The PDK used here is IHP SG13G2 with a modified .lib file: the timing, capacitance and power values were changed, while the .lef, .gds and wire RC files are unchanged. All results below are for the modified .lib, and differ from what the original PDK gives.

## src/rtl/mem_stim_pkg.sv

```systemverilog
// mem_stim_pkg: shared command, opcode and FSM state types for the memory stimulus driver
package mem_stim_pkg;
  localparam int DW = 32;
  localparam int AW = 32;
  localparam int LW = 6;
  typedef enum logic [1:0] {OP_WRITE, OP_READ, OP_CHECK, OP_IDLE} op_e;
  typedef enum logic [2:0] {IDLE_ST, WR_ST, RD_ISSUE, RD_RESP, CHK_ST, CHK_RESP, WAIT_ST} state_e;
  typedef struct packed {
    op_e           op;
    logic [AW-1:0] addr;
    logic [DW-1:0] data;
    logic [LW-1:0] len;
  } cmd_t;
endpackage

```

## src/rtl/mem_stim_fifo.sv

```systemverilog
// mem_stim_fifo: synchronous command FIFO with full/empty flags
module mem_stim_fifo import mem_stim_pkg::*; #(
  parameter int DEPTH = 4
) (
  input  logic clk,
  input  logic rst_n,
  input  logic push,
  input  cmd_t din,
  input  logic pop,
  output cmd_t dout,
  output logic full,
  output logic empty
);
  localparam int PW = $clog2(DEPTH);
  cmd_t mem [DEPTH];
  logic [PW:0] wp, rp;
  assign empty = wp == rp;
  assign full = wp == {~rp[PW], rp[PW-1:0]};
  assign dout = mem[rp[PW-1:0]];
  always_ff @(posedge clk) begin
    if (!rst_n) begin
      wp <= '0;
      rp <= '0;
    end else begin
      if (push && !full) begin
        mem[wp[PW-1:0]] <= din;
        wp <= wp + 1'b1;
      end
      if (pop && !empty) rp <= rp + 1'b1;
    end
  end
endmodule

```

## src/rtl/mem_stim_driver.sv

```systemverilog
// mem_stim_driver: host-command driven memory port stimulus (write/read/check/idle bursts)
module mem_stim_driver import mem_stim_pkg::*; #(
  parameter int DWIDTH     = DW,
  parameter int AWIDTH     = AW,
  parameter int BLENBIT    = LW,
  parameter int FIFO_DEPTH = 4
) (
  input  logic               clk,
  input  logic               rst_n,
  input  logic               cmd_valid,
  output logic               cmd_ready,
  input  logic [1:0]         cmd_op,
  input  logic [AWIDTH-1:0]  cmd_addr,
  input  logic [DWIDTH-1:0]  cmd_data,
  input  logic [BLENBIT-1:0] cmd_len,
  output logic               mem_ce,
  output logic               mem_we,
  output logic [AWIDTH-1:0]  mem_addr,
  output logic [DWIDTH-1:0]  mem_wdata,
  input  logic [DWIDTH-1:0]  mem_rdata,
  output logic               rsp_valid,
  input  logic               rsp_ready,
  output logic [DWIDTH-1:0]  rsp_data,
  output logic               rsp_err,
  output logic               cmd_done
);
  state_e state, state_n;
  cmd_t cmd_in, head;
  logic full, empty, pop, last, hs, chk_pend;
  logic [AWIDTH-1:0] base_addr, cur_addr, last_addr;
  logic [DWIDTH-1:0] base_data, pattern, last_wdata, prev_pat, cnt, cnt_n;
  logic [BLENBIT-1:0] len, beat;
  assign cmd_in = '{op: op_e'(cmd_op), addr: cmd_addr, data: cmd_data, len: cmd_len};
  assign cmd_ready = !full;
  assign last = beat == len;
  assign hs = rsp_valid && rsp_ready;
  assign cur_addr = base_addr + AWIDTH'(beat);
  assign pattern = base_data + DWIDTH'(beat);
  assign cnt_n = (chk_pend && mem_rdata != prev_pat && cnt != '1) ? cnt + 1'b1 : cnt;
  mem_stim_fifo #(.DEPTH(FIFO_DEPTH)) u_fifo (
    .clk(clk),
    .rst_n(rst_n),
    .push(cmd_valid && !full),
    .din(cmd_in),
    .pop(pop),
    .dout(head),
    .full(full),
    .empty(empty)
  );
  always_ff @(posedge clk) begin
    state <= !rst_n ? IDLE_ST : state_n;
  end
  always_comb begin
    state_n = state;
    pop = 1'b0;
    case (state)
      IDLE_ST: if (!empty) begin
        pop = 1'b1;
        state_n = head.op == OP_WRITE ? WR_ST : head.op == OP_READ ? RD_ISSUE : head.op == OP_CHECK ? CHK_ST : WAIT_ST;
      end
      WR_ST, WAIT_ST: state_n = last ? IDLE_ST : state;
      RD_ISSUE: state_n = RD_RESP;
      RD_RESP: state_n = hs ? (last ? IDLE_ST : RD_ISSUE) : state;
      CHK_ST: state_n = last ? CHK_RESP : state;
      CHK_RESP: state_n = hs ? IDLE_ST : state;
      default: state_n = IDLE_ST;
    endcase
  end
  always_comb begin
    mem_ce = state inside {WR_ST, RD_ISSUE, CHK_ST};
    mem_we = state == WR_ST;
    mem_addr = mem_ce ? cur_addr : last_addr;
    mem_wdata = mem_ce ? pattern : last_wdata;
    cmd_done = (last && (state == WR_ST || state == WAIT_ST)) || (hs && ((state == RD_RESP && last) || state == CHK_RESP));
  end
  always_ff @(posedge clk) begin
    if (!rst_n) begin
      base_addr <= '0;
      base_data <= '0;
      len <= '0;
      beat <= '0;
      last_addr <= '0;
      last_wdata <= '0;
      chk_pend <= 1'b0;
      prev_pat <= '0;
      cnt <= '0;
      rsp_valid <= 1'b0;
      rsp_data <= '0;
      rsp_err <= 1'b0;
    end else begin
      if (pop) begin
        base_addr <= head.addr;
        base_data <= head.data;
        len <= head.len;
        beat <= '0;
      end else if (!last && (state inside {WR_ST, CHK_ST, WAIT_ST} || (state == RD_RESP && hs))) begin
        beat <= beat + 1'b1;
      end
      if (mem_ce) begin
        last_addr <= mem_addr;
        last_wdata <= mem_wdata;
      end
      chk_pend <= state == CHK_ST;
      prev_pat <= pattern;
      cnt <= pop ? '0 : cnt_n;
      if ((state == RD_RESP || state == CHK_RESP) && !rsp_valid) begin
        rsp_valid <= 1'b1;
        rsp_data <= state == RD_RESP ? mem_rdata : cnt_n;
        rsp_err <= state == CHK_RESP && cnt_n != '0;
      end else if (hs) begin
        rsp_valid <= 1'b0;
      end
    end
  end
endmodule

```

## config.mk

```make
export PLATFORM = ihp-sg13g2
export DESIGN_NAME = mem_stim_driver
export DESIGN_NICKNAME = d
export VERILOG_FILES = /design/src/rtl/mem_stim_pkg.sv /design/src/rtl/mem_stim_fifo.sv /design/src/rtl/mem_stim_driver.sv
export SDC_FILE = /design/constraint.sdc
export NUM_CORES = 1
export LEC_CHECK = 0
export BUFFER_PORTS_ARGS = -buffer_cell sg13g2_buf_2
export CAP_MARGIN = 20
export CORE_UTILIZATION = 59
export CTS_BUF_LIST = sg13g2_buf_8
export CTS_CLUSTER_SIZE = 4
export DETAILED_ROUTE_END_ITERATION = 12
export HOLD_SLACK_MARGIN = 0.1
export LIB_FILES = /design/modified/sg13g2_stdcell_typ_1p20V_25C.lib
export PLACE_DENSITY = 0.81
export RECOVER_POWER = 50
export REMOVE_ABC_BUFFERS = 1
export SLEW_MARGIN = 30
export SYNTH_ARGS = -nofsm -noshare
export SYNTH_HDL_FRONTEND = slang
export SYNTH_SLANG_ARGS = --single-unit
```

## constraint.sdc

```tcl
create_clock -name clk -period 2.72 [get_ports clk]
set_input_delay 0.408 -clock clk [delete_from_list [all_inputs] [get_ports clk]]
set_output_delay 0.408 -clock clk [all_outputs]
set_load 0.01 [all_outputs]
```

## ihp-sg13g2_excerpts/config.mk

```make
# From ihp-sg13g2/config.mk (excerpt)
# The design's config.mk overrides what is set with ?=.
export DONT_USE_CELLS += \
sg13g2_lgcp_1 \
sg13g2_sighold \
sg13g2_slgcp_1 \
sg13g2_dfrbp_2
export CORE_MARGIN ?= 17.5
export PLACE_DENSITY ?= 0.65
export MIN_ROUTING_LAYER    ?= Metal2
export MAX_ROUTING_LAYER    ?= Metal5
```

## ihp-sg13g2_excerpts/tech.lef

```lef
# From ihp-sg13g2/lef/sg13g2_tech.lef (excerpt)
LAYER Metal2
  TYPE ROUTING ;
  DIRECTION VERTICAL ;
  PITCH 0.48 ;
  WIDTH 0.20 ;
END Metal2
LAYER Metal3
  TYPE ROUTING ;
  DIRECTION HORIZONTAL ;
  PITCH 0.42 ;
  WIDTH 0.20 ;
END Metal3
LAYER Metal4
  TYPE ROUTING ;
  DIRECTION VERTICAL ;
  PITCH 0.48 ;
  WIDTH 0.20 ;
END Metal4
LAYER Metal5
  TYPE ROUTING ;
  DIRECTION HORIZONTAL ;
  PITCH 0.42 ;
  WIDTH 0.20 ;
END Metal5
# From ihp-sg13g2/lef/sg13g2_stdcell.lef (excerpt)
SITE CoreSite
  CLASS CORE ;
  SIZE 0.48 BY 3.78 ;
END CoreSite
```

## ihp-sg13g2_excerpts/setRC.tcl

```tcl
# From ihp-sg13g2/setRC.tcl (excerpt)
# Resistance in kohm and capacitance in pF, per um of wire. Final timing uses extracted values instead.
set_layer_rc -layer Metal2 -resistance 2.53519E-03 -capacitance 1.69121E-04
set_layer_rc -layer Metal3 -resistance 1.54329E-03 -capacitance 1.82832E-04
set_layer_rc -layer Metal4 -resistance 6.31424E-04 -capacitance 1.66454E-04
set_layer_rc -layer Metal5 -resistance 6.84051E-04 -capacitance 8.57431E-05
set_wire_rc -signal -resistance 2.07259E-03 -capacitance 1.73072E-04
set_wire_rc -clock -resistance 2.48603E-03 -capacitance 1.44812E-04
```

## ihp-sg13g2_excerpts/modified/cells.lib

```liberty
/* Modified .lib (not the original IHP SG13G2 values) */
/* An excerpt, not the whole library; the values are the modified ones that the flow read. It holds,
   for a selection of cell families, the type with the most total area after synthesis of the first
   run. Some cells of the worst setup path after synthesis of the first run are included. Delay
   tables are given for some arcs of that path, cut to the rows and columns near its slews and
   loads. Of an arc's conditions, only those that set its delay on the path are kept. Further tables
   are examples, with their first few index points only. Everything else is left out. */
/* /design/modified/sg13g2_stdcell_typ_1p20V_25C.lib (modified) */
library (sg13g2_stdcell_typ_1p20V_25C) {
  delay_model : table_lookup;
  capacitive_load_unit (1,pf);
  leakage_power_unit : "1pW";
  time_unit : "1ns";
  voltage_unit : "1V";
  nom_voltage : 1.2;
  power_lut_template (POWER_7x7ds1) {
    variable_1 : input_transition_time;
    variable_2 : total_output_net_capacitance;
  }
  lu_table_template (TIMING_DELAY_7x7ds1) {
    variable_1 : input_net_transition;
    variable_2 : total_output_net_capacitance;
  }
  power_lut_template (passive_POWER_7x1ds1) {
    variable_1 : input_transition_time;
  }
  cell (sg13g2_a21o_1) {
    area : 12.7008;
    pin (X) {
      direction : "output";
      function : "((A1*A2)+B1)";
      timing () {
        related_pin : "A2";
        timing_sense : positive_unate;
        timing_type : combinational;
        when : "!B1";
        cell_fall (TIMING_DELAY_7x7ds1) {
          index_1 ("0.0186, 0.0966");
          index_2 ("0.001, 0.0234");
          values ( \
            "0.083459, 0.136977", \
            "0.109397, 0.163462" \
          );
        }
      }
    }
    pin (A1) {
      direction : "input";
      capacitance : 0.00220124;
      rise_capacitance : 0.00219508;
      fall_capacitance : 0.0022074;
    }
    pin (A2) {
      direction : "input";
      capacitance : 0.00227395;
      rise_capacitance : 0.00230963;
      fall_capacitance : 0.00223826;
    }
    pin (B1) {
      direction : "input";
      capacitance : 0.00213162;
      rise_capacitance : 0.00218373;
      fall_capacitance : 0.00207952;
    }
  }
  cell (sg13g2_a21oi_1) {
    area : 9.072;
    cell_leakage_power : 77.8444;
    pin (Y) {
      direction : "output";
      function : "!((A1*A2)+B1)";
    }
    pin (A1) {
      direction : "input";
      capacitance : 0.00244128;
      rise_capacitance : 0.0024186;
      fall_capacitance : 0.00246396;
    }
    pin (A2) {
      direction : "input";
      capacitance : 0.00247009;
      rise_capacitance : 0.00250761;
      fall_capacitance : 0.00243256;
    }
    pin (B1) {
      direction : "input";
      capacitance : 0.00233141;
      rise_capacitance : 0.00238853;
      fall_capacitance : 0.00227431;
    }
  }
  cell (sg13g2_a22oi_1) {
    area : 10.8486;
    pin (Y) {
      direction : "output";
      function : "!((A1*A2)+(B1*B2))";
      timing () {
        related_pin : "A2";
        timing_sense : negative_unate;
        timing_type : combinational;
        when : "(A1 * B1)";
        cell_rise (TIMING_DELAY_7x7ds1) {
          index_1 ("0.0186, 0.0966");
          index_2 ("0.001, 0.0234, 0.039");
          values ( \
            "0.0509549, 0.159501, 0.233763", \
            "0.0758929, 0.187539, 0.26226" \
          );
        }
      }
    }
    pin (A1) {
      direction : "input";
      capacitance : 0.00251392;
      rise_capacitance : 0.00249526;
      fall_capacitance : 0.00253259;
    }
    pin (A2) {
      direction : "input";
      capacitance : 0.00250751;
      rise_capacitance : 0.00254912;
      fall_capacitance : 0.00246591;
    }
    pin (B1) {
      direction : "input";
      capacitance : 0.00246067;
      rise_capacitance : 0.00257179;
      fall_capacitance : 0.00234957;
    }
    pin (B2) {
      direction : "input";
      capacitance : 0.00244247;
      rise_capacitance : 0.00249382;
      fall_capacitance : 0.00239112;
    }
  }
  cell (sg13g2_and2_1) {
    area : 9.072;
    cell_leakage_power : 82.566;
    pin (X) {
      direction : "output";
      function : "(A*B)";
    }
    pin (A) {
      direction : "input";
      capacitance : 0.00289852;
      rise_capacitance : 0.00290058;
      fall_capacitance : 0.00289644;
    }
    pin (B) {
      direction : "input";
      capacitance : 0.00289118;
      rise_capacitance : 0.00295203;
      fall_capacitance : 0.00283032;
    }
  }
  cell (sg13g2_and4_1) {
    area : 14.5152;
    pin (X) {
      direction : "output";
      function : "(A*B*C*D)";
      timing () {
        related_pin : "B";
        timing_sense : positive_unate;
        timing_type : combinational;
        cell_rise (TIMING_DELAY_7x7ds1) {
          index_1 ("0.0186, 0.0966");
          index_2 ("0.001, 0.0234");
          values ( \
            "0.121204, 0.200257", \
            "0.149194, 0.228518" \
          );
        }
      }
      timing () {
        related_pin : "D";
        timing_sense : positive_unate;
        timing_type : combinational;
        cell_rise (TIMING_DELAY_7x7ds1) {
          index_1 ("0.0966, 0.174, 0.3294");
          index_2 ("0.001, 0.0234");
          values ( \
            "0.159238, 0.238306", \
            "0.17874, 0.258801", \
            "0.208722, 0.291358" \
          );
        }
      }
    }
    pin (A) {
      direction : "input";
      capacitance : 0.00270154;
      rise_capacitance : 0.0026863;
      fall_capacitance : 0.00271678;
    }
    pin (B) {
      direction : "input";
      capacitance : 0.0028452;
      rise_capacitance : 0.0028845;
      fall_capacitance : 0.00280589;
    }
    pin (C) {
      direction : "input";
      capacitance : 0.00283996;
      rise_capacitance : 0.00288987;
      fall_capacitance : 0.00279005;
    }
    pin (D) {
      direction : "input";
      capacitance : 0.00284903;
      rise_capacitance : 0.0029097;
      fall_capacitance : 0.00278835;
    }
  }
  cell (sg13g2_buf_1) {
    area : 7.2576;
    cell_leakage_power : 82.7377;
    pin (X) {
      direction : "output";
      function : "A";
    }
    pin (A) {
      direction : "input";
      capacitance : 0.00183335;
      rise_capacitance : 0.00185711;
      fall_capacitance : 0.00180958;
    }
  }
  cell (sg13g2_buf_2) {
    area : 9.072;
    pin (X) {
      direction : "output";
      function : "A";
      timing () {
        related_pin : "A";
        timing_sense : positive_unate;
        timing_type : combinational;
        cell_rise (TIMING_DELAY_7x7ds1) {
          index_1 ("0.0186, 0.0966");
          index_2 ("0.001, 0.0468, 0.078");
          values ( \
            "0.0470974, 0.10601, 0.142772", \
            "0.0785471, 0.138367, 0.17509" \
          );
        }
      }
    }
    pin (A) {
      direction : "input";
      capacitance : 0.0021216;
      rise_capacitance : 0.00215703;
      fall_capacitance : 0.00208617;
    }
  }
  cell (sg13g2_dfrbpq_1) {
    area : 48.9888;
    cell_leakage_power : 433.939;
    pin (Q) {
      direction : "output";
      function : "IQ";
      timing () {
        related_pin : "CLK";
        timing_sense : non_unate;
        timing_type : rising_edge;
        cell_rise (TIMING_DELAY_7x7ds1) {
          index_1 ("0.0186, 0.0966, 0.174");
          index_2 ("0.001, 0.0234");
          values ( \
            "0.131302, 0.186107", \
            "0.162862, 0.21815", \
            "0.184424, 0.23961" \
          );
        }
      }
    }
    pin (CLK) {
      direction : "input";
      capacitance : 0.00318513;
      rise_capacitance : 0.00341475;
      fall_capacitance : 0.00291724;
      internal_power () {
        rise_power (passive_POWER_7x1ds1) {
          index_1 ("0.0186, 0.0966");
          values ( \
            "0.00994212, 0.00959445" \
          );
        }
      }
    }
    pin (D) {
      direction : "input";
      capacitance : 0.00163256;
      rise_capacitance : 0.00162096;
      fall_capacitance : 0.00164418;
    }
    pin (RESET_B) {
      direction : "input";
      capacitance : 0.00584966;
      rise_capacitance : 0.00586108;
      fall_capacitance : 0.00584014;
    }
    ff (IQ,IQN) {
      clear : "RESET_B'";
      clocked_on : "CLK";
      next_state : "D";
    }
  }
  cell (sg13g2_inv_1) {
    area : 5.4432;
    cell_leakage_power : 49.7725;
    pin (Y) {
      direction : "output";
      function : "!(A)";
      timing () {
        related_pin : "A";
        timing_sense : negative_unate;
        timing_type : combinational;
        cell_rise (TIMING_DELAY_7x7ds1) {
          index_1 ("0.0186, 0.0966");
          index_2 ("0.001, 0.0234, 0.039");
          values ( \
            "0.0121332, 0.0500892, 0.0756008", \
            "0.0235017, 0.0751536, 0.101682" \
          );
        }
      }
    }
    pin (A) {
      direction : "input";
      capacitance : 0.00266673;
      rise_capacitance : 0.00271486;
      fall_capacitance : 0.00261861;
    }
  }
  cell (sg13g2_mux2_1) {
    area : 18.144;
    cell_leakage_power : 162.584;
    pin (X) {
      direction : "output";
      function : "(!S*A0)+(S*A1)";
      timing () {
        related_pin : "A0";
        timing_sense : positive_unate;
        timing_type : combinational;
        cell_rise (TIMING_DELAY_7x7ds1) {
          index_1 ("0.0186, 0.0966, 0.174");
          index_2 ("0.001, 0.0234, 0.039");
          values ( \
            "0.0513233, 0.0972002, 0.126037", \
            "0.0743939, 0.120487, 0.149386", \
            "0.0900933, 0.136767, 0.165759" \
          );
        }
      }
      internal_power () {
        related_pin : "S";
        rise_power (POWER_7x7ds1) {
          index_1 ("0.0186, 0.0966");
          index_2 ("0.001, 0.0234, 0.039");
          values ( \
            "0.00653527, 0.00680931, 0.00682911", \
            "0.00646951, 0.00672965, 0.00677169" \
          );
        }
      }
    }
    pin (A0) {
      direction : "input";
      capacitance : 0.0025303;
      rise_capacitance : 0.00256894;
      fall_capacitance : 0.00249165;
    }
    pin (A1) {
      direction : "input";
      capacitance : 0.002625;
      rise_capacitance : 0.00266348;
      fall_capacitance : 0.00258651;
    }
    pin (S) {
      direction : "input";
      capacitance : 0.00459578;
      rise_capacitance : 0.0046379;
      fall_capacitance : 0.00455367;
    }
  }
  cell (sg13g2_nand2_1) {
    area : 7.2576;
    cell_leakage_power : 56.8719;
    pin (Y) {
      direction : "output";
      function : "!(A*B)";
      timing () {
        related_pin : "A";
        timing_sense : negative_unate;
        timing_type : combinational;
        cell_rise (TIMING_DELAY_7x7ds1) {
          index_1 ("0.0186, 0.0966, 0.174");
          index_2 ("0.001, 0.0234, 0.039");
          values ( \
            "0.0122677, 0.0469046, 0.0702518", \
            "0.023601, 0.069937, 0.0941171", \
            "0.0292568, 0.0881863, 0.115254" \
          );
        }
      }
    }
    pin (A) {
      direction : "input";
      capacitance : 0.00282821;
      rise_capacitance : 0.00286909;
      fall_capacitance : 0.00278734;
    }
    pin (B) {
      direction : "input";
      capacitance : 0.00291856;
      rise_capacitance : 0.00303411;
      fall_capacitance : 0.002803;
    }
  }
  cell (sg13g2_nor2_1) {
    area : 7.2576;
    cell_leakage_power : 46.4372;
    pin (Y) {
      direction : "output";
      function : "!(A+B)";
      internal_power () {
        related_pin : "B";
        rise_power (POWER_7x7ds1) {
          index_1 ("0.0186, 0.0966");
          index_2 ("0.001, 0.0234, 0.039");
          values ( \
            "0.00236173, 0.00280347, 0.00280612", \
            "0.00227354, 0.00253567, 0.00257322" \
          );
        }
      }
    }
    pin (A) {
      direction : "input";
      capacitance : 0.00270621;
      rise_capacitance : 0.00268084;
      fall_capacitance : 0.00273157;
    }
    pin (B) {
      direction : "input";
      capacitance : 0.00259796;
      rise_capacitance : 0.00266357;
      fall_capacitance : 0.00253235;
    }
  }
  cell (sg13g2_nor4_1) {
    area : 10.8864;
    pin (Y) {
      direction : "output";
      function : "!(A+B+C+D)";
      timing () {
        related_pin : "A";
        timing_sense : negative_unate;
        timing_type : combinational;
        cell_rise (TIMING_DELAY_7x7ds1) {
          index_1 ("0.0186, 0.0966");
          index_2 ("0.001, 0.0234");
          values ( \
            "0.092696, 0.306082", \
            "0.112929, 0.326938" \
          );
        }
      }
    }
    pin (A) {
      direction : "input";
      capacitance : 0.00265821;
      rise_capacitance : 0.00262764;
      fall_capacitance : 0.00268877;
    }
    pin (B) {
      direction : "input";
      capacitance : 0.00267267;
      rise_capacitance : 0.00266454;
      fall_capacitance : 0.00268079;
    }
    pin (C) {
      direction : "input";
      capacitance : 0.00264537;
      rise_capacitance : 0.00265769;
      fall_capacitance : 0.00263305;
    }
    pin (D) {
      direction : "input";
      capacitance : 0.00252101;
      rise_capacitance : 0.00260277;
      fall_capacitance : 0.00243925;
    }
  }
  cell (sg13g2_o21ai_1) {
    area : 9.072;
    cell_leakage_power : 96.2464;
    pin (Y) {
      direction : "output";
      function : "!((A1+A2)*B1)";
      timing () {
        related_pin : "A1";
        timing_sense : negative_unate;
        timing_type : combinational;
        cell_rise (TIMING_DELAY_7x7ds1) {
          index_1 ("0.0186, 0.0966");
          index_2 ("0.001, 0.0234");
          values ( \
            "0.0588205, 0.196792", \
            "0.0839065, 0.225308" \
          );
        }
      }
    }
    pin (A1) {
      direction : "input";
      capacitance : 0.00286582;
      rise_capacitance : 0.00294455;
      fall_capacitance : 0.00278708;
    }
    pin (A2) {
      direction : "input";
      capacitance : 0.00283951;
      rise_capacitance : 0.00299841;
      fall_capacitance : 0.00268061;
    }
    pin (B1) {
      direction : "input";
      capacitance : 0.00272819;
      rise_capacitance : 0.00280468;
      fall_capacitance : 0.00265169;
    }
  }
  cell (sg13g2_or2_1) {
    area : 9.072;
    cell_leakage_power : 82.7244;
    pin (X) {
      direction : "output";
      function : "(A+B)";
      timing () {
        related_pin : "A";
        timing_sense : positive_unate;
        timing_type : combinational;
        cell_rise (TIMING_DELAY_7x7ds1) {
          index_1 ("0.0186, 0.0966");
          index_2 ("0.001, 0.0234");
          values ( \
            "0.0343837, 0.074628", \
            "0.0570535, 0.0976171" \
          );
        }
      }
    }
    pin (A) {
      direction : "input";
      capacitance : 0.00254281;
      rise_capacitance : 0.00253308;
      fall_capacitance : 0.00255254;
    }
    pin (B) {
      direction : "input";
      capacitance : 0.00236603;
      rise_capacitance : 0.00241943;
      fall_capacitance : 0.00231263;
    }
  }
  cell (sg13g2_tiehi) {
    area : 7.2576;
    cell_leakage_power : 34.259;
    pin (L_HI) {
      direction : "output";
      function : "1";
    }
  }
  cell (sg13g2_xnor2_1) {
    area : 14.5152;
    cell_leakage_power : 155.814;
    pin (Y) {
      direction : "output";
      function : "!(A^B)";
    }
    pin (A) {
      direction : "input";
      capacitance : 0.00517205;
      rise_capacitance : 0.00520258;
      fall_capacitance : 0.00514151;
    }
    pin (B) {
      direction : "input";
      capacitance : 0.00468125;
      rise_capacitance : 0.00470084;
      fall_capacitance : 0.00466165;
    }
  }
  cell (sg13g2_xor2_1) {
    area : 14.5152;
    pin (X) {
      direction : "output";
      function : "(A^B)";
      timing () {
        related_pin : "A";
        timing_sense : positive_unate;
        timing_type : combinational;
        when : "!B";
        cell_fall (TIMING_DELAY_7x7ds1) {
          index_1 ("0.0186, 0.0966, 0.174");
          index_2 ("0.001, 0.0234");
          values ( \
            "0.0885335, 0.150682", \
            "0.117748, 0.18092", \
            "0.137383, 0.202306" \
          );
        }
      }
    }
    pin (A) {
      direction : "input";
      capacitance : 0.00528565;
      rise_capacitance : 0.00534856;
      fall_capacitance : 0.00522273;
    }
    pin (B) {
      direction : "input";
      capacitance : 0.00472476;
      rise_capacitance : 0.00479943;
      fall_capacitance : 0.00465009;
    }
  }
}
```

Results with the modified .lib:
**The excerpt's cells in the synthesized netlist of the first run**

Cells by type:

| library cell | count | area of all instances (um^2) |
|---|---|---|
| dfrbpq_1 | 538 | 26356.0 |
| mux2_1 | 301 | 5461.3 |
| nor2_1 | 249 | 1807.1 |
| a21oi_1 | 173 | 1569.5 |
| buf_1 | 204 | 1480.6 |
| xnor2_1 | 79 | 1146.7 |
| xor2_1 | 75 | 1088.6 |
| and2_1 | 84 | 762.0 |
| buf_2 | 83 | 753.0 |
| nand2_1 | 88 | 638.7 |
| o21ai_1 | 50 | 453.6 |
| a21o_1 | 29 | 368.3 |
| nor4_1 | 20 | 217.7 |
| inv_1 | 29 | 157.9 |
| and4_1 | 6 | 87.1 |
| or2_1 | 7 | 63.5 |
| a22oi_1 | 4 | 43.4 |
| tiehi | 1 | 7.3 |
| other types (18) | 325 | 5673.6 |
| all cells | 2345 | 48135.9 |

**Slew, load and delay along the worst setup path after synthesis of the first run**

No wires, ideal clock.

- Kind: input to register
- Input arrival: 0.4080 ns

Arc by arc:

| library cell | arc | edge in and out | slew at the input (ns) | fanout | load capacitance (pF) | cell delay (ns) |
|---|---|---|---|---|---|---|
| xor2_1 | A to X | fall to fall | 0.0000 | 1 | 0.0027 | 0.0862 |
| nor4_1 | A to Y | fall to rise | 0.0390 | 2 | 0.0060 | 0.1454 |
| and4_1 | D to X | rise to rise | 0.1298 | 1 | 0.0022 | 0.1717 |
| buf_2 | A to X | rise to rise | 0.0354 | 4 | 0.0125 | 0.0687 |
| a21oi_2 | A2 to Y | rise to fall | 0.0318 | 3 | 0.0096 | 0.0531 |
| a21o_1 | A2 to X | fall to fall | 0.0409 | 1 | 0.0018 | 0.0928 |
| buf_1 | A to X | fall to fall | 0.0202 | 3 | 0.0081 | 0.0596 |
| a22oi_1 | A2 to Y | fall to rise | 0.0295 | 1 | 0.0029 | 0.0636 |
| and4_1 | B to X | rise to rise | 0.0538 | 1 | 0.0024 | 0.1387 |
| a221oi_1 | A1 to Y | rise to fall | 0.0350 | 1 | 0.0016 | 0.0513 |

- Data arrival time: 1.3391 ns
- Required time: 2.6121 ns
- Setup slack: 1.2730 ns

Results with the modified .lib:
==> metrics.md, run 1 <==
| Metric | Value |
|---|---|
| Minimum clock period | `between 2 and 2.5 ns` |
| Max-fanout violation count | `1` |
| Initial core utilization | `59.6%` |
| Vias in the first global route | `19400` |
| Area share of the largest cell type after synthesis | `54.8%` |
| Post-synth top cells | `dfrbpq_1 (538), mux2_1 (301), nor2_1 (249)` |
| Total setup buffers inserted after CTS | `0` |
| Largest area contributor in the netlist | `dfrbpq_1` |
| Mapped cell area | `48100 µm²` |
| CTS tree | `done` |
| Vias per inst | `5.81` |
| Worst setup SP type | `register` |
| CTS root buf | `buf_8` |
| PD cells | `435 nW/µm²` |
| Slowest stage delay, CP | `between 0.2 and 0.25 ns` |
| Cell chain of the critical path | `a22oi_1 > o21ai_1 > a21o_1 > a21oi_1 > buf_1 > nor4_1 > xnor2_1 > a21oi_2 > buf_2` |
| Worst-path fanout max | `8` |
| Die span in x | `approximately 320 µm` |
| CP Data Required Time | `2.31 ns` |
| Skew final | `about 0.013 ns` |
| Static leakage | `1220 nW` |
| Failing checks | `max-fanout violations` |
| Crit. End Element | `output pin` |
| Slew @ Worst Pin | `0.450 ns` |
| DR vias | `18400` |
| Final WL | `89.4 mm` |
| First-pass iteration count of the detailed router | `5` |
| Syn-to-layout area delta | `18.4%` |
| Synth unique cells | `36` |
| 1st-iter DRT viols | `between 1000 and 1500` |
| Max cap viols | `0` |
| Clock Pin Slew Worst Setup and Hold Paths | `~0.020 ns` |
| Synth warn | `1` |
| Fin Hold WS | `0.224 ns` |
| WL/cell | `approximately 28 µm` |
| First-pass GRT wire length | `between 100 and 150 mm` |
| Most area-consuming cells after synthesis | `dfrbpq_1 (55%), mux2_1 (11%), mux4_1 (5.7%)` |
| # port buffers | `209` |
| # hold bufs at CTS | `0` |
| Cts bufs inserted | `184` |
| Final #Nets | `around 3300` |
| Sequential area share after synthesis | `54.8%` |
| Final Util | `around 71%` |
| Ant diodes | `0` |
| Avg Inst Size Synth | `20.5 µm²` |
| Fmax | `approximately 440 MHz` |
| Fin crit share | `83.9%` |
| Post_cts resized | `0` |
| Num tapcells | `0` |
| Routed Antenna Nets | `0` |
| Hold Path Class | `reg2reg` |
| Status | `complete, but fails checks` |
| Hpwl dp | `68.6 mm` |
| Max_slew headroom | `82.0%` |
| Crit Path Class | `reg2out` |
| Die H | `321 µm` |
| Post-Layout Cell Count | `3167` |
| Placed cells | `2975` |
| Clk buf depth | `4` |
| Max-slew violation count | `0` |
| RSZ-0062 raised after global routing | `no` |
| Largest net degree at the start of global routing | `17` |
| Arrival time at the worst endpoint | `1.87 ns` |
| Worst-Skew Late Latency | `0.34 ns` |
| H-tree levels | `5` |
| Num rows | `75` |
| Ports | `210` |
| Seq cells post-synth | `538` |
| Antenna violations before repair | `0` |
| Drt drc | `0` |
| Core ar. | `80800 µm²` |
| Overflow after GRT | `0` |
| Final Hold Violating Endpoints | `0` |
| Share of post-route cells with drive strength above 1 | `12.1%` |
| Top-count cell post-synth | `dfrbpq_1` |
| Maximum VDD drop | `4.98 mV` |
| GRT Util Overall | `11.4%` |
| CP max-delay cell | `dfrbpq_1` |
| Final setup fails | `0` |
| GPL Wtd Cong | `0.574` |
| Die ar. | `103000 µm²` |
| Clk sinks | `538` |
| Synthesized instance count | `2345` |
| Ys flop type | `dfrbpq_1` |
[worst max-delay path: cells and delay by family, from the launching register on]
family                 cells  cell delay [ns]
AO/OA/AOI/OAI              5             0.69
XOR/XNOR                   1             0.19
buffers and inverters      2             0.25
flip-flops                 1             0.22
AND/OR/NAND/NOR            1             0.19
[worst paths after layout]
check / startpoint / to / slack (ns) / depth (start not counted)
worst max register to register: u_fifo.wp[0]$_SDFFE_PN0P_ / u_fifo.mem[3][61]$_DFFE_PP_ / 0.92 / 9
worst min register to register: rsp_data[12]$_SDFFE_PN0P_ / rsp_data[12]$_SDFFE_PN0P_ / 0.22 / 2
worst max-delay path: beat[1]$_SDFFE_PP0P_ / mem_wdata[29] / 0.44 / 9
worst min-delay path: rsp_data[12]$_SDFFE_PN0P_ / rsp_data[12]$_SDFFE_PN0P_ / 0.22 / 2
[per-stage QoR]
step / TNS, ns / total power, mW / worst slack [ns] / cell area [µm²]
2_1_floorplan: -258.23 / 17.2 / -1.82 / 49300
3_3_place_gp: 0 / 18.4 / 0.850 / 52600
3_5_place_dp: 0 / 18.6 / 0.759 / 52600
4_1_cts: 0 / 24.9 / 0.381 / 57200
5_1_grt: 0 / 26.0 / 0.213 / 57000
6_report: 0 / 24.8 / 0.438 / 57000
[state kept, by name, indices dropped and copies added (netlist names), 32 cells and up, named ones only]
register and flops:
last_addr 32, rsp_data 32, last_wdata 32, prev_pat 32
base_addr 32, cnt 32, u_fifo.mem 288, base_data 32
[routing by layer]
metal | up-vias | routed length (µm) | part of all wire (%) | track usage (%)
Metal4 | 8 | 3020 | 3.4 | 0.431
Metal3 | 413 | 38700 | 43 | 17.9
Metal5 | - | 130 | 0.15 | 0.0435
Metal1 | 9561 | - | - | -
Metal2 | 8405 | 47600 | 53 | 28.3
[power breakdown]
group	internal, mW	switching [mW]
clock	3.72	2.51
sequential	12.3	0.822
combinational	2.44	3.01
[placed cells by master, fill, tap and decap left out, drive strengths merged, types with 6 or more instances in the layout]
cell	count
buf	601
dfrbpq	538
tiehi	538
mux2	303
nor2	249
a21oi	186
nand2	88
and2	84
xnor2	79
xor2	75
mux4	72
o21ai	50
nor2b	48
nand3	39
nand4	34
nor3	31
a21o	29
inv	29
nor4	26
nand2b	21
and3	13
or2	7
and4	6
nand3b	6
[logic make-up (layout without fill, tap and decap cells)]
logic type / count (synthesis) / in the layout / share of synthesized area (%)
AOI/OAI and AO/OA: 272 / 272 / 5.54
xor gates and xnor gates: 154 / 154 / 4.64
buffers and inverters: 345 / 630 / 6.08
DFF: 538 / 538 / 54.8
muxes: 375 / 375 / 17.1
other: 1 / 538 / 0.0151
and+or+nand+nor: 660 / 660 / 11.8
[layout make-up]
| type | count | area (µm²) |
|---|---|---|
| Sequential cell | 538 | 26400 |
| Fill cell | 3512 | 23800 |
| Multi-Input combinational cell | 1461 | 18800 |
| Clock buffer | 192 | 4530 |
| Tie cell | 538 | 3900 |
| Timing Repair Buffer | 409 | 3290 |
| Inverter | 29 | 158 |
Note: power is estimated with default switching activity, not from simulation.
==> run 2, diff against run 1 <==
==> constraint.sdc (replaced) <==
create_clock -name clk -period 2.3 [get_ports clk]
set_input_delay 0.345 -clock clk [delete_from_list [all_inputs] [get_ports clk]]
set_output_delay 0.345 -clock clk [all_outputs]
set_load 0.01 [all_outputs]
Results with the modified .lib:
==> metrics.md, run 2 (synthesis results as in run 1) <==
| Metric | Value |
|---|---|
| Num rows | `75 (unchanged)` |
| Grt Metal4 use | `0.236% (-0.19 points)` |
| Drt drc | `0 (unchanged)` |
| Worst R2R End | `u_fifo.mem[1][65]$_DFFE_PP_` |
| Slew @ Worst Pin | `0.556 ns (+0.106 ns)` |
| H-tree levels | `5 (unchanged)` |
| Max cap viols | `0 (unchanged)` |
| Maximum VDD drop | `8.37 mV (+68%)` |
| GRT Util Overall | `11.5% (+0.045 points)` |
| Layer carrying the most global-route usage | `Metal2` |
| Hpwl dp | `68.8 mm (+0.41%)` |
| WL/cell | `28.3 µm (+0.23%)` |
| Antenna violations before repair | `0 (unchanged)` |
| Cts bufs inserted | `184 (unchanged)` |
| Clk buf depth | `4 (unchanged)` |
| Metal3 Usage GRT | `17.9% (about the same)` |
| Largest net degree at the start of global routing | `17 (unchanged)` |
| Skew final | `0.0174 ns (+0.00438 ns)` |
| Core ar. | `80800 µm² (unchanged)` |
| Worst Setup SP | `beat[0]$_SDFFE_PP0P_` |
| Worst setup SP type | `register` |
| Syn-to-layout area delta | `19.1%` |
| Setup slack, reg-to-reg | `0.61 ns (-0.31 ns)` |
| Overflow after GRT | `0 (unchanged)` |
| CTS tree | `done` |
| Crit Path Class | `reg2out` |
| Initial core utilization | `59.6% (unchanged)` |
| Final Hold Violating Endpoints | `0 (unchanged)` |
| Fin crit share | `93.0%` |
| Die ar. | `103000 µm² (unchanged)` |
| Cell chain of the critical path | `buf_1 > a22oi_1 > or4_1 > a21oi_1 > o21ai_1 > buf_2 > buf_1 > nor4_1 > xor2_1 > mux2_2 > buf_2` |
| Clock Pin Slew Worst Setup and Hold Paths | `0.02 ns (about the same)` |
| RSZ-0062 raised after global routing | `no` |
| Share of post-route cells with drive strength above 1 | `12.1% (about the same)` |
| CP Capture Point | `mem_addr[31]` |
| Fill cells | `3498 (-0.40%)` |
| Final setup fails | `0 (unchanged)` |
| Minimum clock period | `about 2.1 ns` |
| Vias per inst | `5.80 (about the same)` |
| Total power | `29.4 mW (+18%)` |
| RR Startpoint | `u_fifo.wp[1]$_SDFFE_PN0P_` |
| CP Data Required Time | `1.96 ns (-0.35 ns)` |
| Slowest stage delay, CP | `0.19 ns (-0.03 ns)` |
| Arrival time at the worst endpoint | `1.79 ns (-0.08 ns)` |
| # port buffers | `209 (unchanged)` |
| Max-fanout violation count | `1 (unchanged)` |
| Path depth of the worst reg2reg path | `9 (unchanged)` |
| Post-layout instance area | `57300 µm² (+0.58%)` |
| Max-slew violation count | `0 (unchanged)` |
| Fmax | `about 470 MHz` |
| Max_slew headroom | `77.8% (-4.2 points)` |
| GPL Wtd Cong | `0.565 (-1.6%)` |
| Static leakage | `1210 nW (-0.65%)` |
| Failing checks | `max-fanout violations` |
| Max FFs per register | `288 (unchanged)` |
| Worst-path fanout max | `8 (unchanged)` |
| Final Util | `70.9% (+0.41 points)` |
| Area after DPL | `52700 µm² (about the same)` |
| Ports | `210 (unchanged)` |
| CTS root buf | `buf_8` |
| Reg area | `26400 µm² (unchanged)` |
| Clk sinks | `538 (unchanged)` |
| Worst-Skew Late Latency | `0.34 ns (about the same)` |
| Vias in the first global route | `19500 (+0.51%)` |
| Crit. End Element | `output pin` |
| Area of the multi-input gates | `18800 µm² (about the same)` |
| Setup ws final | `0.161 ns (-0.277 ns)` |
| Num tapcells | `0 (unchanged)` |
| First-pass GRT wire length | `138 mm (+0.11%)` |
| Status | `complete, but fails checks` |
| Ant diodes | `0 (unchanged)` |
| PD cells | `513 nW/µm² (+18%)` |
| Final TNS setup | `0 ns (unchanged)` |
| Final WL | `90.3 mm (+1.0%)` |
| Hold Path Class | `in2reg` |
| CP max-delay cell | `dfrbpq_1` |
| Grt Metal2 use | `28.7% (+0.43 points)` |
| 1st-iter DRT viols | `1117 (+2.8%)` |
| Final #Nets | `3295 (+0.80%)` |
| First-pass iteration count of the detailed router | `6 (+1)` |
| Die span in x | `321 µm (unchanged)` |
| Die H | `321 µm (unchanged)` |
| Pre-CTS WS | `0.437 ns (-0.323 ns)` |
| Routed Antenna Nets | `0 (unchanged)` |
| Most frequent cells in the layout | `dfrbpq_1 (538), tiehi (538), mux2_1 (301), nor2_1 (249), buf_1 (243)` |
| DR vias | `18500 (+0.79%)` |
==> run 2: cell types whose count changed in the layout (fill, tap and decap cells not counted) <==
cell	change
a21oi_2	+2
a21oi_1	-2
dlygate4sd3_1	+14
buf_2	+1
buf_1	+11
==> run 2: metal layers <==
| metal | wire length (µm) | up-vias |
|---|---|---|
| Metal3 | 39000 | 475 |
| Metal2 | 48000 | 8428 |
| Metal5 | 106 | - |
| Metal1 | - | 9617 |
| Metal4 | 3210 | 12 |
==> run 2: power breakdown <==
part	internal, mW	switching, mW
Combinational	2.89	3.57
Sequential	14.6	0.964
Clock	4.40	3.00
==> run 2: repair_timing <==
action                     in CTS  in global routing
setup endpoints to repair       0                 16
hold endpoints to repair        0                 39
hold buffers                    0                 14
setup buffers                   0                  8
gates resized for setup         0                  1
==> run 2: worst min-delay path by stage <==
stage / start / endpoint / slack (ns) / depth (start not counted)
4_1_cts: cmd_addr[6] / u_fifo.mem[3][44]$_DFFE_PP_ / 0.11 / 2
2_1_floorplan: base_data[31]$_SDFFE_PN0P_ / base_data[31]$_SDFFE_PN0P_ / 0.23 / 2
6_report: cmd_addr[31] / u_fifo.mem[2][69]$_DFFE_PP_ / 0.16 / 2
3_5_place_dp: rsp_data[21]$_SDFFE_PN0P_ / rsp_data[21]$_SDFFE_PN0P_ / 0.22 / 2
5_1_grt: cmd_addr[31] / u_fifo.mem[2][69]$_DFFE_PP_ / 0.10 / 2
3_3_place_gp: rsp_data[12]$_SDFFE_PN0P_ / rsp_data[12]$_SDFFE_PN0P_ / 0.22 / 2
==> run 2: area by class of cell <==
class / count / share of cell area (%)
multi-input combinational: 1461 / 32.7
tie: 538 / 6.81
clock buffer: 192 / 7.90
sequential: 538 / 46.0
timing repair buffer: 435 / 6.29
inverter: 29 / 0.275
==> run 2: per-stage QoR <==
stage          hold WS, ns  instances
2_1_floorplan        0.226       2566
3_3_place_gp         0.217       2979
3_5_place_dp         0.220       2979
4_1_cts              0.109       3171
5_1_grt              0.103       3193
6_report             0.164       3193
==> run 2: critical path, delay by kind of cell (launching register included) <==
| family | cells | cell delay, ns |
|---|---|---|
| AO/OA/AOI/OAI | 3 | 0.35 |
| XOR/XNOR | 1 | 0.14 |
| buffers and inverters | 4 | 0.40 |
| flip-flops | 1 | 0.19 |
| multiplexers | 1 | 0.08 |
| AND/OR/NAND/NOR | 2 | 0.31 |
==> run 3, diff against run 2 <==
--- a/config.mk
+++ b/config.mk
@@ -19,4 +19,5 @@
 export SLEW_MARGIN = 30
 export SYNTH_ARGS = -nofsm -noshare
 export SYNTH_HDL_FRONTEND = slang
+export SYNTH_HIERARCHICAL = 1
 export SYNTH_SLANG_ARGS = --single-unit
Results with the modified .lib:
==> metrics.md, run 3 <==
| Metric | Value |
|---|---|
| Syn-to-layout area delta | `18.6%` |
| Fin crit share | `93.1% (+0.12 points)` |
| Pre-CTS WS | `0.323 ns (-0.114 ns)` |
| Synth unique cells | `37 (+2.8%)` |
| CTS root buf | `buf_8` |
| Setup slack, reg-to-reg | `0.48 ns (-0.13 ns)` |
| Path depth of the worst reg2reg path | `8 (-1)` |
| Core ar. | `81600 µm² (+1.0%)` |
| Maximum VDD drop | `10.6 mV (+27%)` |
| CP Data Required Time | `1.96 ns (about the same)` |
| Avg Inst Size Synth | `20.9 µm² (+1.7%)` |
| Die span in x | `324 µm (+0.93%)` |
| Worst-path fanout max | `8 (unchanged)` |
| Cts bufs inserted | `184 (unchanged)` |
| Ports | `210 (unchanged)` |
| Post-Layout Cell Count | `3301 (+3.4%)` |
| Final TNS setup | `0 ns (unchanged)` |
| Num rows | `75 (unchanged)` |
| Placed cells | `3100 (+4.1%)` |
| Minimum clock period | `2.14 ns (+0.00287 ns)` |
| Final #Nets | `3403 (+3.3%)` |
| Max-fanout violation count | `1 (unchanged)` |
| Slowest stage delay, CP | `0.16 ns (-0.03 ns)` |
| Hold EP | `u_fifo/mem[3][43]$_DFFE_PP_` |
| 1st-iter DRT viols | `1078 (-3.5%)` |
| Sequential area share after synthesis | `53.6% (-1.1 points)` |
| Mapped cell area | `49200 µm² (+2.1%)` |
| DR vias | `19700 (+6.6%)` |
| Synthesized instance count | `2355 (+0.43%)` |
| Top-count cell post-synth | `dfrbpq_1` |
| Clk buf depth | `4 (unchanged)` |
| Crit. End Element | `output pin` |
| GPL Wtd Cong | `0.512 (-9.4%)` |
| WHS Path Cells | `2 (unchanged)` |
| Setup ws final | `0.158 ns (-0.00287 ns)` |
| Area share of the largest cell type after synthesis | `53.6% (-1.1 points)` |
| Worst setup SP type | `register` |
| Drt drc | `0 (unchanged)` |
| Worst R2R End | `u_fifo/mem[2][67]$_DFFE_PP_` |
| First-pass iteration count of the detailed router | `4 (-2)` |
| Worst path bufs/invs | `4 (unchanged)` |
| Vias in the first global route | `20500 (+5.2%)` |
| CP delay by family, top | `compound AO/OA/AOI/OAI gates` |
| Sw power | `6.51 mW (-14%)` |
| Cell mode on critical path | `buf_2` |
| # port buffers | `209 (unchanged)` |
| Hold Path Class | `in2reg` |
| Reg power frac | `55.0% (+2.2 points)` |
| Largest area contributor in the netlist | `dfrbpq_1` |
| Crit Path Class | `reg2out` |
| H-tree levels | `5 (unchanged)` |
| Largest net degree at the start of global routing | `17 (unchanged)` |
| Seq cells post-synth | `538 (unchanged)` |
| Clock Pin Slew Worst Setup and Hold Paths | `0.02 ns (about the same)` |
| Clock power share | `27.6% (+2.4 points)` |
| Commonest non-fill, non-tap cell in the layout | `tiehi` |
| Post-synth top cells | `dfrbpq_1 (538), mux2_1 (297), a21oi_1 (192)` |
| Overflow after GRT | `0 (unchanged)` |
| Arrival time at the worst endpoint | `1.80 ns (about the same)` |
| First-pass GRT wire length | `146 mm (+5.6%)` |
| RR Startpoint | `u_fifo/wp[1]$_SDFFE_PN0P_` |
| Most area-consuming cells after synthesis | `dfrbpq_1 (54%), mux2_1 (11%), mux4_1 (5.6%)` |
| Worst-Skew Late Latency | `0.34 ns (about the same)` |
| Final Hold Violating Endpoints | `0 (unchanged)` |
| Num tapcells | `0 (unchanged)` |
| Status | `complete, but fails checks` |
| Ant diodes | `0 (unchanged)` |
| Worst Setup SP | `beat[1]$_SDFFE_PP0P_` |
| Antenna violations before repair | `0 (unchanged)` |
| Switching Fraction | `24.3% (-1.4 points)` |
| Cell chain of the critical path | `buf_2 > a22oi_1 > o21ai_1 > a21o_1 > a22oi_1 > buf_2 > or3_1 > buf_1 > nor3_1 > xnor2_1 > a21oi_1 > buf_2` |
| Final Util | `71.4% (+0.45 points)` |
| Max-slew violation count | `0 (unchanged)` |
| Final setup fails | `0 (unchanged)` |
| Die ar. | `105000 µm² (+1.9%)` |
| Internal power | `20.3 mW (-7.0%)` |
| Clk sinks | `538 (unchanged)` |
| Share of post-route cells with drive strength above 1 | `12.3% (+0.27 points)` |
| Synth warn | `4 (+3)` |
| CTS tree | `done` |
| Skew final | `0.0150 ns (-0.00236 ns)` |
| Total power | `26.8 mW (-8.7%)` |
| Most frequent cells in the layout | `tiehi (538), dfrbpq_1 (537), mux2_1 (297), buf_1 (243)` |
| Comb power frac | `17.3% (-4.7 points)` |
| Static leakage | `1220 nW (+0.43%)` |
| Slew @ Worst Pin | `0.532 ns (-0.0244 ns)` |
| Vias per inst | `5.98 (+3.1%)` |
| # hold bufs at CTS | `0 (unchanged)` |
| Fmax | `467 MHz (-0.13%)` |
| Final WL | `95.4 mm (+5.5%)` |
| Ys flop type | `dfrbpq_1` |
| Max FFs per register | `288 (unchanged)` |
| WL/cell | `28.9 µm (+2.1%)` |
| CP max-delay cell | `dfrbpq_1` |
| PD cells | `461 nW/µm² (-10%)` |
| Initial core utilization | `60.2% (+0.65 points)` |
| Failing checks | `max-fanout violations` |
| Hold path start | `cmd_addr[5]` |
| GRT Util Overall | `11.9% (+0.41 points)` |
| Max cap viols | `0 (unchanged)` |
| Hpwl dp | `72.6 mm (+5.5%)` |
| Max_slew headroom | `78.8% (+0.97 points)` |
| Die H | `324 µm (+0.93%)` |
| Routed Antenna Nets | `0 (unchanged)` |
run 3: metal layers:
metal   vias up  GRT usage [%]  wire (µm)
Metal2     9169           30.0      51300
Metal1    10100              -          -
Metal4        4          0.458       3680
Metal5        -              0         22
Metal3      505           18.1      40300
run 3: final cells by class:
cell class	count	area, µm²
clock buffers	192	4530
flip-flops and latches	538	26400
inverters	44	240
repair buffers	432	3480
fillers	3476	23400
tie cells	538	3900
multi-input cells	1557	19800
run 3: worst register-to-register path, delay by kind of cell (launching register included):
kind	cells	stage delay, ns
DFF	1	0.22
xor gates and xnor gates	1	0.12
muxes	1	0.13
and+or+nand+nor	4	0.76
buffers and inverters	2	0.48
run 3: how the worst max path moves through the flow:
stage          cells past startpoint              endpoint  slack, ns
2_1_floorplan                      5  beat[0]$_SDFFE_PP0P_      -2.39
3_3_place_gp                      10         mem_wdata[27]       0.39
3_5_place_dp                      10         mem_wdata[29]       0.32
4_1_cts                           12          mem_addr[30]       0.03
5_1_grt                           13          mem_addr[30]      -0.01
6_report                          12          mem_addr[27]       0.16
run 3: timing repair:
item / in CTS / in global routing
setup endpoints to repair: 10 / 36
setup buffers: 1 / 8
cloned: 0 / 0
pin swaps: 1 / 8
resized for setup: 1 / 9
run 3: cells by family (layout without fill, tap and decap cells):
| group | Yosys count | in the layout | synth area share, % |
|---|---|---|---|
| xor+xnor | 142 | 142 | 4.19 |
| simple gates | 705 | 705 | 12.7 |
| other cells | 2 | 538 | 0.0295 |
| compound gates | 341 | 341 | 6.83 |
| flops | 538 | 538 | 53.6 |
| mux | 369 | 369 | 16.5 |
| buf+inv | 258 | 668 | 6.12 |
run 3: stage by stage:
stage	hold WS [ns]	area (µm²)
floorplan	0.219	50300
global placement	0.217	53700
detailed placement	0.221	53700
CTS	0.118	58300
global route	0.105	58300
finish	0.161	58300
run 3: power groups by stage:
stage,combinational [mW],sequential (mW),clock [mW]
final,4.65,14.8,7.42
after CTS,4.63,14.8,7.43
after global routing,5.16,14.9,7.86
after floorplan,3.42,14.4,0
after global placement,4.41,14.7,0
after detailed placement,4.58,14.8,0
